File: config.mk
export PLATFORM = ihp-sg13g2
export DESIGN_NAME = somador_acumulador
export DESIGN_NICKNAME = d
export VERILOG_FILES = /design/src/rtl/somador_acumulador_pkg.sv /design/src/rtl/somador_acumulador_bin_bcd_serial.sv /design/src/rtl/somador_acumulador.sv
export SDC_FILE = /design/constraint.sdc
export NUM_CORES = 1
export LEC_CHECK = 0
export BUFFER_PORTS_ARGS = -buffer_cell sg13g2_buf_2
export CAP_MARGIN = 30
export CORE_AREA = 20 20 120 123
export CTS_BUF_LIST = sg13g2_buf_16
export DETAILED_ROUTE_END_ITERATION = 10
export DIE_AREA = 0 0 140 143
export PLACE_DENSITY_LB_ADDON = 0.05
export SYNTH_ARGS = -nofsm -noshare
export SYNTH_HDL_FRONTEND = slang
export SYNTH_SLANG_ARGS = --single-unit
File: constraint.sdc
create_clock -name clk -period 1.2 [get_ports clk]
set_input_delay 0.06 -clock clk [delete_from_list [all_inputs] [get_ports clk]]
set_output_delay 0.06 -clock clk [all_outputs]
set_load 0.05 [all_outputs]
File: src/rtl/somador_acumulador_pkg.sv
// Shared constants, FSM state encoding and BCD digit type for the adder/accumulator.
package pacote_somador;

    localparam int LARGURA   = 8;
    localparam int N_DIGITOS = 3;

    typedef logic [3:0] digito_t;

    localparam digito_t ADD3_LIMIAR = 4'd5;

    typedef enum logic [1:0] {
        OCIOSO  = 2'd0,
        CARREGA = 2'd1,
        DESLOCA = 2'd2,
        CONCLUI = 2'd3
    } estado_t;

endpackage

File: src/rtl/somador_acumulador_bin_bcd_serial.sv
// Serial shift-add-3 converter: unsigned magnitude plus sign to N_DIGITOS BCD digits.
// A start pulse abandons any conversion in flight and reloads from the current inputs.
module bin_bcd_serial #(
    parameter int LARGURA   = 8,
    parameter int N_DIGITOS = 3
) (
    input  logic                     clk,
    input  logic                     rst_n,
    input  logic                     start,
    input  logic [LARGURA-1:0]       mag,
    input  logic                     sinal,
    output logic [4*N_DIGITOS-1:0]   digitos,
    output logic                     negativo,
    output logic                     valido,
    output logic                     ocupado
);
    import pacote_somador::*;

    localparam int CW = $clog2(LARGURA + 1);

    estado_t                  estado_reg, estado_next;
    logic [LARGURA-1:0]       mag_reg, mag_next;
    logic [4*N_DIGITOS-1:0]   bcd_reg, bcd_next, bcd_aj;
    logic [CW-1:0]            cnt_reg, cnt_next;
    logic                     sinal_reg, sinal_next;
    logic [4*N_DIGITOS-1:0]   digitos_reg, digitos_next;
    logic                     negativo_reg, negativo_next;
    logic                     valido_reg, valido_next;

    // Every nibble of 5 or more gets +3 so the following left shift carries into the next digit.
    for (genvar gi = 0; gi < N_DIGITOS; gi++) begin : g_add3
        assign bcd_aj[4*gi +: 4] = (bcd_reg[4*gi +: 4] >= ADD3_LIMIAR)
                                   ? bcd_reg[4*gi +: 4] + 4'd3
                                   : bcd_reg[4*gi +: 4];
    end

    always_ff @(posedge clk or negedge rst_n) begin
        if (!rst_n) begin
            estado_reg   <= OCIOSO;
            mag_reg      <= '0;
            bcd_reg      <= '0;
            cnt_reg      <= '0;
            sinal_reg    <= 1'b0;
            digitos_reg  <= '0;
            negativo_reg <= 1'b0;
            valido_reg   <= 1'b1;
        end else begin
            estado_reg   <= estado_next;
            mag_reg      <= mag_next;
            bcd_reg      <= bcd_next;
            cnt_reg      <= cnt_next;
            sinal_reg    <= sinal_next;
            digitos_reg  <= digitos_next;
            negativo_reg <= negativo_next;
            valido_reg   <= valido_next;
        end
    end

    always_comb begin
        estado_next   = estado_reg;
        mag_next      = mag_reg;
        bcd_next      = bcd_reg;
        cnt_next      = cnt_reg;
        sinal_next    = sinal_reg;
        digitos_next  = digitos_reg;
        negativo_next = negativo_reg;
        valido_next   = valido_reg;

        // A new total always wins: hold everything and (re)enter CARREGA next cycle.
        if (start) begin
            estado_next = CARREGA;
        end else begin
            case (estado_reg)
                OCIOSO: ;
                CARREGA: begin
                    mag_next    = mag;
                    sinal_next  = sinal;
                    bcd_next    = '0;
                    cnt_next    = CW'(LARGURA);
                    valido_next = 1'b0;
                    estado_next = DESLOCA;
                end
                DESLOCA: begin
                    {bcd_next, mag_next} = {bcd_aj, mag_reg} << 1;
                    cnt_next             = cnt_reg - 1'b1;
                    if (cnt_reg == CW'(1))
                        estado_next = CONCLUI;
                end
                CONCLUI: begin
                    digitos_next  = bcd_reg;
                    negativo_next = sinal_reg;
                    valido_next   = 1'b1;
                    estado_next   = OCIOSO;
                end
                default: estado_next = OCIOSO;
            endcase
        end
    end

    assign digitos  = digitos_reg;
    assign negativo = negativo_reg;
    assign valido   = valido_reg;
    assign ocupado  = (estado_reg != OCIOSO);

endmodule

File: src/rtl/somador_acumulador.sv
// Signed 8-bit accumulator driven by a debounced add button, with serial BCD readout.
// Define SATURACAO_EN to saturate the add at 0x7F/0x80 instead of wrapping.
module somador_acumulador #(
    parameter int LARGURA   = 8,
    parameter int N_DIGITOS = 3
) (
    input  logic               clk,
    input  logic               rst_n,
    input  logic [LARGURA-1:0] valor,
    input  logic               somar,
    input  logic               limpar,
    output logic [LARGURA-1:0] acc,
    output logic               negativo,
    output logic [3:0]         centena,
    output logic [3:0]         dezena,
    output logic [3:0]         unidade,
    output logic               bcd_valido,
    output logic               ocupado
);
    import pacote_somador::*;

    logic                     somar_s1_reg, somar_s2_reg, somar_ant_reg;
    logic                     pulso_soma;
    logic                     atualiza;
    logic [LARGURA-1:0]       acc_reg, acc_next;
    logic [LARGURA-1:0]       soma_bruta, soma_final;
    logic [LARGURA-1:0]       mag;
    logic [4*N_DIGITOS-1:0]   digitos;

    // somar is asynchronous: two flops against metastability, a third for edge detection.
    always_ff @(posedge clk or negedge rst_n) begin
        if (!rst_n) begin
            somar_s1_reg  <= 1'b0;
            somar_s2_reg  <= 1'b0;
            somar_ant_reg <= 1'b0;
            acc_reg       <= '0;
        end else begin
            somar_s1_reg  <= somar;
            somar_s2_reg  <= somar_s1_reg;
            somar_ant_reg <= somar_s2_reg;
            acc_reg       <= acc_next;
        end
    end

    assign pulso_soma = somar_s2_reg & ~somar_ant_reg;
    assign soma_bruta = acc_reg + valor;

`ifdef SATURACAO_EN
    logic estouro;
    assign estouro    = (acc_reg[LARGURA-1] == valor[LARGURA-1]) &&
                        (soma_bruta[LARGURA-1] != acc_reg[LARGURA-1]);
    assign soma_final = !estouro ? soma_bruta
                      : acc_reg[LARGURA-1] ? {1'b1, {(LARGURA-1){1'b0}}}
                      : {1'b0, {(LARGURA-1){1'b1}}};
`else
    assign soma_final = soma_bruta;
`endif

    always_comb begin
        acc_next = acc_reg;
        if (limpar)
            acc_next = '0;
        else if (pulso_soma)
            acc_next = soma_final;
    end

    assign atualiza = limpar | pulso_soma;

    // Magnitude as unsigned: the most negative value maps to 2^(LARGURA-1).
    assign mag = acc_reg[LARGURA-1] ? (~acc_reg) + {{(LARGURA-1){1'b0}}, 1'b1} : acc_reg;

    bin_bcd_serial #(
        .LARGURA   (LARGURA),
        .N_DIGITOS (N_DIGITOS)
    ) u_bin_bcd (
        .clk      (clk),
        .rst_n    (rst_n),
        .start    (atualiza),
        .mag      (mag),
        .sinal    (acc_reg[LARGURA-1]),
        .digitos  (digitos),
        .negativo (negativo),
        .valido   (bcd_valido),
        .ocupado  (ocupado)
    );

    assign acc     = acc_reg;
    assign centena = digitos[11:8];
    assign dezena  = digitos[7:4];
    assign unidade = digitos[3:0];

endmodule

==> results of run 1 <==
==> what timing repair did <==
action / in CTS / in global routing
endpoints found under the setup margin: 1 / 6
pin swaps: 0 / 6
setup buffers: 0 / 2
hold endpoints to repair: 1 / 0
hold buffers: 1 / 0
gates resized for setup: 1 / 5
==> metal layers <==
layer / share of wire / track usage / up-vias
Metal5: 0 / 0 / -
Metal4: 0.012 / 0 / 0
Metal3: 0.44 / 0.0916 / 25
Metal2: 0.55 / 0.157 / 1027
Metal1: - / - / 1278
==> worst max path at each step <==
stage / from / to / slack [ns] / depth (start not counted)
floorplan: acc[3] / acc[5] / -0.03 / 7
global placement: acc[0] / acc[5] / 0.02 / 7
detailed placement: acc[0] / acc[7] / -0.01 / 7
CTS: acc[0] / acc[5] / 0.0005 / 7
global route: acc[0] / acc[5] / -0.06 / 7
finish: acc[0] / acc[5] / 0.02 / 7
==> synthesized netlist by cell type (all sizes together) <==
cell type  number
nand3           7
a21o            6
and2            4
mux2           16
xnor2           6
nand4           2
nand2b          6
a21oi          17
inv            12
buf            15
nor4            3
o21ai          42
nand3b          3
nor2           25
nand2          39
dfrbpq         52
and3            2
a221oi          4
or2             9
a22oi          11
or3             1
nor3           14
xor2           10
nor2b           6
or4             2
==> power breakdown <==
group	switching (mW)	internal [mW]
Combinational	0.289	0.205
Sequential	0.0856	2.55
Clock	0.509	1.10
Total	0.883	3.86
==> cell families after synthesis <==
logic type	Yosys count	share of synthesized area
compound gates	80	0.152
flops	52	0.492
mux	16	0.0561
buf+inv	27	0.0477
xor+xnor	16	0.0449
simple gates	123	0.207
==> layout by cell type, fill, tap and decap left out, types with 5 or more instances in the layout <==
cell	netlist	layout
or2_1	6	6
buf_2	4	40
nor2_1	24	24
dfrbpq_1	52	48
inv_1	11	15
mux2_1	16	16
buf_1	6	32
xor2_1	10	10
nand2b_1	5	5
nor3_1	13	12
nand3_1	7	7
nand2_1	37	37
a21oi_1	17	17
a22oi_1	11	11
a21o_1	6	6
buf_16	0	9
o21ai_1	42	42
nor2b_1	6	6
xnor2_1	6	6
==> stage by stage <==
stage          setup TNS [ns]  hold slack (ns)
2_1_floorplan         -0.0306           0.0922
3_5_place_dp          -0.0123            0.152
3_3_place_gp                0            0.152
5_1_grt                -0.119           0.0874
6_report                    0           0.0845
4_1_cts                     0           0.0906
==> layout make-up <==
| type | instances | area (sq um) | area share |
|---|---|---|---|
| timing repair buffer | 74 | 635 | 0.104 |
| clock inverter | 4 | 21.8 | 0.00357 |
| clock buffer | 9 | 408 | 0.0669 |
| inverter | 12 | 67.1 | 0.0110 |
| sequential | 52 | 2550 | 0.419 |
| multi-input combinational | 235 | 2410 | 0.396 |
==> critical path: stages (launching register included) <==
cell	delay [ns]
dfrbpq_2	0.20
buf_2	0.11
and3_1	0.13
a221oi_1	0.07
o21ai_1	0.18
a21oi_1	0.12
nor3_2	0.11
mux2_1	0.17
==> impl_metrics.toml, run 1 <==
[status]
status = "completed"

[timing]
setup_violations = 0
slew_violations = 0
worstMarginPinSlew_ns = 0.276
min_period_ns = 1.18
drv_fanout = 0
hold_viol = 0
rsz0062_at_grt = "true"
fin_skew_ns = 0.00290
max_freq_mhz = 844
layout_setup_ws_ns = 0.0154
slew_headroom = 0.890
timing.final.crit_share = 0.987

[finish]
final.fill_count = 511
design_area_sq_um = 6100
post-route-util = 0.622
finalNetCount = 396
drive_gt1_frac = 0.174
area_growth_pct = 17.8
fin_cells = 386
antenna-diode-count = 0

[setup_path]
r2r_end = "acc[5]"
path_max_fanout = 5
r2r_start = "acc[0]"
worstPathArrival_ns = 1.23
worstRegToRegCells = 7
critPathKind = "reg2reg"
worst_setup_path_end_kind = "flop"
worst_setup_path_start_kind = "flop"
crit_required_ns = 1.25
r2r_slack_ns = 0.02

[synthesis]
syn_area_sq_um = 5180
synth_area_leader_cell = "dfrbpq_1"
synth_top_cell_area_share = 0.492
yosysWarnings = 1
ys_types = 34
synth_seq_cells = 52
netlist_top_cells_area = "dfrbpq_1 (49%), o21ai_1 (7.4%), mux2_1 (5.6%), nand2_1 (5.2%), nor2_1 (3.4%)"
syn-num-nets = 326
synth_cells = 314
avgSynthCellArea_sq_um = 16.5
synth.yosys.seq_area_share = 0.492

[power_and_ir_drop]
pwr_density_cell_nw_per_um2 = 777
ir_drop_mv = 5.24
power_leakage_nw = 270
power_mw = 4.74

[global_routing]
antenna_found_initial = 0
grt_first_pass_wirelength_mm = 13.5
grt_max_degree = 9
grt_overflow_total = 0
track_usage = 0.0598
grt_pass1_vias = 2244

[drt]
wl_metal3_mm = 3.78
vias = 2330
wl_metal4_um = 106
routed_wl_mm = 8.56
drt-metal2-wl_mm = 4.67
route.detailed.drc = 0
antenna_left = 0
drtIter0Drc = 129
vias_per_cell = 6.04
drtPass1Iterations = 4
wl_per_cell_um = 22.2

[floorplanning]
chipWidth_um = 140
dieArea_sq_um = 20000
taps = 0
start_util = 0.528
rows = 26
die_h_um = 143
io_pins = 35
fp.coreArea_sq_um = 9810

[placement]
place_hpwl_mm = 6.41
place_ws_ns = -0.0123
gp_congestion = 0.500
dpl_cell_area_sq_um = 5590
io_buffers = 34
dp.cells = 370

[cts]
htreeDepth = 3
numClockSinks = 52
cts_tree = "done"
clock_path_buffers = 2
cts_root_buf = "buf_16"
path_clk_slew_ns = 0.02
numCtsBuffers = 9
insertion_delay_ns = 0.16

[min_path]
min_to = "acc[1]"
hp-start = "limpar"
hp-class = "in2reg"
holdPathStages = 2

[run]
drv_cap = 0
Power figures use the tool's default switching activity.
==> run 2: changes to the inputs <==
Settings changed: SETUP_SLACK_MARGIN set to 0.15.
==> run 2 against run 1 <==
  * The flow now finishes with violations (negative setup slack)
  * Maximum frequency down 3.4%
  * Cell count increased by 4.9%
  * Utilization rose by 2.4 points
  * Final area increased by 3.9%
  * Via count is 3.6% higher
  * Clock power about the same
  * Worst hold slack gained 0.080 ns
  * Sequential power about the same
==> impl_metrics.toml, run 2 (synthesis gave the netlist of run 1 again) <==
[status]
status = "complete, but fails checks"
violations = "negative setup slack"

[global_routing]
track_usage = 0.0634
grt_pass1_vias = 2383
grt_max_degree = 9
antenna_found_initial = 0
grt_first_pass_wirelength_mm = 14.6
grt_overflow_total = 0

[power_and_ir_drop]
p_sw_uw = 913
power_switching_share = 0.190
seq_power_share = 0.549
clkPwrFrac = 0.337
combPwrFrac = 0.114
power_leakage_nw = 258
ir_drop_mv = 20.9
internal_power_mw = 3.89
pwr_density_cell_nw_per_um2 = 757

[drt]
drtPass1Iterations = 4
routed_wl_mm = 9.28
vias = 2413
antenna_left = 0
route.detailed.drc = 0
vias_per_cell = 5.96
wl_per_cell_um = 22.9
drtIter0Drc = 151

[setup_path]
r2r_start = "acc[0]"
r2r_slack_ns = -0.03
critPathKind = "reg2reg"
worstPathArrival_ns = 1.27
worst_setup_path_end_kind = "flop"
crit_end = "acc[7]"
worstRegToRegCells = 9
worst_setup_path_start_kind = "flop"
r2r_end = "acc[7]"
crit_required_ns = 1.24
path_max_fanout = 4
cp-startpoint = "acc[0]"

[floorplanning]
taps = 0
start_util = 0.528
io_pins = 35
dieArea_sq_um = 20000
chipWidth_um = 140
fp.coreArea_sq_um = 9810
die_h_um = 143
rows = 26

[timing]
layout_setup_ws_ns = -0.0256
slew_headroom = 0.893
drv_fanout = 0
min_period_ns = 1.23
fin_skew_ns = 0.00424
worstMarginPinSlew_ns = 0.269
rsz0062_at_grt = "true"
timing.final.crit_share = 1.02
setup_violations = 1
slew_violations = 0
hold_viol = 0
max_freq_mhz = 816

[cts]
clock_path_buffers = 2
cts_root_buf = "buf_16"
cts_tree = "done"
numCtsBuffers = 9
path_clk_slew_ns = 0.03
htreeDepth = 3
insertion_delay_ns = 0.16
numClockSinks = 52

[finish]
finalNetCount = 415
antenna-diode-count = 0
fin_cells = 405
final.fill_count = 501
seqCellArea_sq_um = 2560
design_area_sq_um = 6340
multi_input_area_sq_um = 2440
area_growth_pct = 22.4
final_cell_mix = "dfrbpq_1 (47), buf_2 (47), o21ai_1 (42)"
drive_gt1_frac = 0.207
post-route-util = 0.646

[run]
drv_cap = 0

[placement]
place_hpwl_mm = 6.63
dp.cells = 367
dpl_cell_area_sq_um = 5570
gp_congestion = 0.500
io_buffers = 34

[min_path]
hp-class = "in2async"
run 2: cell types whose count changed in the layout (fill, tap and decap cells not counted):
cell	previous run	this run
buf_1	32	40
buf_2	40	47
buf_8	1	4
nor3_1	12	10
nor3_2	2	4
a21o_1	6	5
a21o_2	0	1
buf_4	0	1
dfrbpq_1	48	47
dfrbpq_2	4	5
nand2_1	37	36
nand2_2	2	3
nor4_1	1	0
nor4_2	2	3
run 2: layout make-up:
| class | instances | share of cell area |
|---|---|---|
| repair buffers | 93 | 0.133 |
| flip-flops and latches | 52 | 0.403 |
| clock inverters | 4 | 0.00343 |
| multi-input cells | 235 | 0.386 |
| inverters | 12 | 0.0106 |
| clock buffers | 9 | 0.0644 |
run 2: per-layer routing:
layer | routed length, um | up-vias | track usage
Metal4 | 199 | 0 | 0
Metal2 | 5250 | 1052 | 0.170
Metal5 | 0 | - | 0
Metal3 | 3830 | 47 | 0.0940
Metal1 | - | 1314 | -
run 2: power groups by stage:
stage / combinational [mW] / sequential (mW) / clock (mW)
floorplan: 0.310 / 2.67 / 0
global placement: 0.476 / 2.65 / 0
detailed placement: 0.483 / 2.66 / 0
CTS: 0.507 / 2.63 / 1.64
global route: 0.602 / 2.65 / 1.68
finish: 0.547 / 2.64 / 1.62
run 2: how the worst min path moves through the flow:
stage / end / startpoint / slack, ns
floorplan: somar_s1_reg / somar / 0.09
global placement: somar_s1_reg / somar / 0.15
detailed placement: somar_s1_reg / somar / 0.15
CTS: acc[3] / rst_n / 0.16
global route: acc[3] / rst_n / 0.17
finish: acc[3] / rst_n / 0.16
run 2: worst max-delay path, stage by stage, from the launching register on:
cell and delay, ns:
dfrbpq_2 0.20, buf_2 0.09, buf_8 0.07, nand4_1 0.12
o21ai_1 0.09, buf_2 0.14, nor3_2 0.05, nor4_2 0.18
a21oi_1 0.07, nand2b_1 0.08
run 2: timing repair:
| action | CTS | global route |
|---|---|---|
| hold endpoints to repair | 1 | 0 |
| setup buffers | 11 | 13 |
| endpoints found under the setup margin | 8 | 33 |
| gates resized for setup | 4 | 22 |
| pin swaps | 7 | 13 |
| hold buffers | 1 | 0 |
run 2: through the flow:
step | total power, mW | setup WS (ns) | setup TNS, ns | hold WS (ns)
3_3_place_gp | 3.13 | 0.0261 | 0 | 0.152
6_report | 4.80 | -0.0256 | -0.0256 | 0.164
4_1_cts | 4.78 | 0.0467 | 0 | 0.162
2_1_floorplan | 2.98 | -0.00199 | -0.00199 | 0.0922
5_1_grt | 4.93 | -0.0420 | -0.0700 | 0.171
3_5_place_dp | 3.14 | 0.0297 | 0 | 0.152
==> run 3: changes to the inputs <==
--- a/config.mk
+++ b/config.mk
@@ -7,8 +7,8 @@
 export LEC_CHECK = 0
-export BUFFER_PORTS_ARGS = -buffer_cell sg13g2_buf_2
 export CAP_MARGIN = 30
-export CORE_AREA = 20 20 120 123
+export CORE_AREA = 20 20 118 121
 export CTS_BUF_LIST = sg13g2_buf_16
 export DETAILED_ROUTE_END_ITERATION = 10
-export DIE_AREA = 0 0 140 143
+export DIE_AREA = 0 0 138 141
+export DONT_BUFFER_PORTS = 1
 export PLACE_DENSITY_LB_ADDON = 0.05
--- a/constraint.sdc
+++ b/constraint.sdc
@@ -3,2 +3,2 @@
 set_output_delay 0.06 -clock clk [all_outputs]
-set_load 0.05 [all_outputs]
+set_load 0.1 [all_outputs]
==> run 3 against run 2 <==
  * The flow finishes with violations (negative hold slack)
  * Highest routed layer unchanged
  * Clock skew is essentially flat
  * First-iteration DRC count up 4.6%
  * Critical path depth shrank 3
  * Combinational power is 4.2% lower
  * Clock power is essentially flat
  * Worst hold slack lost 0.17 ns
  * Via count decreased by 5.0%
  * Cell count decreased by 6.9%
  * Non-clock buffer count fell by 31
  * Die area down 2.8%
  * Critical path type unchanged
  * Flip-flop and latch count unchanged
  * Sequential share of layout area is 2.0 points higher
==> impl_metrics.toml, run 3 (synthesis gave the netlist of run 1 again) <==
[status]
status = "complete, but fails checks"
violations = "negative hold slack"

[timing]
slew_violations = 0
rsz0062_at_grt = "true"
fin_skew_ns = 0.00445
worstMarginPinSlew_ns = 0.421
hold_viol = 2
slew_headroom = 0.832
whs_ns = -0.00260
setup_violations = 0
min_period_ns = 1.13
drv_fanout = 0
setup_tns_ns = 0
timing.final.crit_share = 0.939
max_freq_mhz = 887

[power_and_ir_drop]
ir_drop_mv = 5.31
power_mw = 4.78
power_leakage_nw = 256
pwr_density_cell_nw_per_um2 = 792

[finish]
fin_cells = 377
final_cell_mix = "buf_1 (48), dfrbpq_1 (46), o21ai_1 (42)"
multi_input_area_sq_um = 2450
seqCellArea_sq_um = 2560
area_growth_pct = 16.6
post-route-util = 0.631
finalNetCount = 384
final.fill_count = 490
drive_gt1_frac = 0.125
antenna-diode-count = 0
final_common_cell = "buf_1"

[global_routing]
antenna_found_initial = 0
track_usage = 0.0604
grt_first_pass_wirelength_mm = 13.7
grt_pass1_vias = 2256
grt_overflow_total = 0
grt_max_degree = 53

[cts]
path_clk_slew_ns = 0.02
numClockSinks = 52
cts_tree = "done"
cts_root_buf = "buf_16"
insertion_delay_ns = 0.16
htreeDepth = 3
numCtsBuffers = 9
clock_path_buffers = 2

[min_path]
hp-class = "in2async"

[drt]
wl_metal3_mm = 3.60
drtPass1Iterations = 4
route.detailed.drc = 0
vias = 2293
drt-metal2-wl_mm = 4.68
vias_per_cell = 6.08
drtIter0Drc = 158
antenna_left = 0
routed_wl_mm = 8.51
wl_per_cell_um = 22.6
wl_metal4_um = 233

[setup_path]
r2r_start = "acc[2]"
path_cells = "or2_2 > o21ai_1 > o21ai_1 > and3_1 > nor3_2 > mux2_1"
worstRegToRegCells = 6
path_max_fanout = 6
crit_required_ns = 1.25
worst_setup_path_end_kind = "flop"
r2r_slack_ns = 0.07
worstPathArrival_ns = 1.17
critPathKind = "reg2reg"
critPathMaxStageDelay_ns = 0.21
crit_path_frequent_cell = "o21ai_1"
worst_setup_path_start_kind = "flop"
r2r_end = "acc[5]"
cpMaxStageDelayCell = "dfrbpq_2"

[run]
drv_cap = 0

[floorplanning]
fp.coreArea_sq_um = 9580
chipWidth_um = 138
die_h_um = 141
taps = 0
dieArea_sq_um = 19500
start_util = 0.541
io_pins = 35
rows = 26

[placement]
place_hpwl_mm = 6.12
io_buffers = 0
dp.cells = 342
gp_congestion = 0.518
[run 3: how the worst max path moves through the flow]
| stage | from | endpoint | slack, ns | depth (start not counted) |
|---|---|---|---|---|
| after floorplan | acc[3] | acc[5] | -0.08 | 7 |
| after global placement | acc[3] | acc[5] | 0.07 | 6 |
| final | acc[2] | acc[5] | 0.07 | 6 |
| after global routing | acc[0] | acc[5] | 0.003 | 6 |
| after detailed placement | acc[0] | acc[7] | 0.04 | 7 |
| after CTS | acc[0] | acc[7] | 0.06 | 7 |
[run 3: power breakdown]
| part | switching (mW) | total, mW | internal, mW |
|---|---|---|---|
| combinational | 0.324 | 0.524 | 0.199 |
| clock | 0.515 | 1.62 | 1.11 |
| sequential | 0.0849 | 2.64 | 2.55 |
[run 3: critical path, delay by kind of cell, from the launching register on]
| family | cells | cell delay [ns] |
|---|---|---|
| and+or+nand+nor | 3 | 0.35 |
| muxes | 1 | 0.17 |
| AOI/OAI and AO/OA | 2 | 0.29 |
| DFF | 1 | 0.21 |
[run 3: final cells by class]
cell class	count	area share
Clock buffer	9	0.0676
Clock inverter	7	0.00631
Inverter	12	0.0111
Multi-Input combinational cell	235	0.406
Sequential cell	52	0.424
Timing Repair Buffer	62	0.0853
[run 3: repair_timing]
action / 4_1_cts / 5_1_grt
pin swaps: 4 / 9
hold endpoints to repair: 6 / 0
gates resized for setup: 3 / 10
setup buffers: 7 / 10
hold buffers: 2 / 0
endpoints found under the setup margin: 13 / 33
[run 3: routing by layer]
layer   share of wire  global-route usage  up-vias
Metal4          0.027                   0        0
Metal2           0.55               0.162      990
Metal3           0.42              0.0899       52
Metal5              0                   0        -
Metal1              -                   -     1251
[run 3: through the flow]
stage | setup WS (ns) | hold WS, ns | area, sq um
global placement | 0.0652 | 0.0924 | 5380
floorplan | -0.0829 | 0.0922 | 5230
global route | 0.00324 | 0.0103 | 6040
CTS | 0.0641 | 0.00996 | 5930
finish | 0.0726 | -0.00260 | 6040
detailed placement | 0.0386 | 0.0925 | 5380
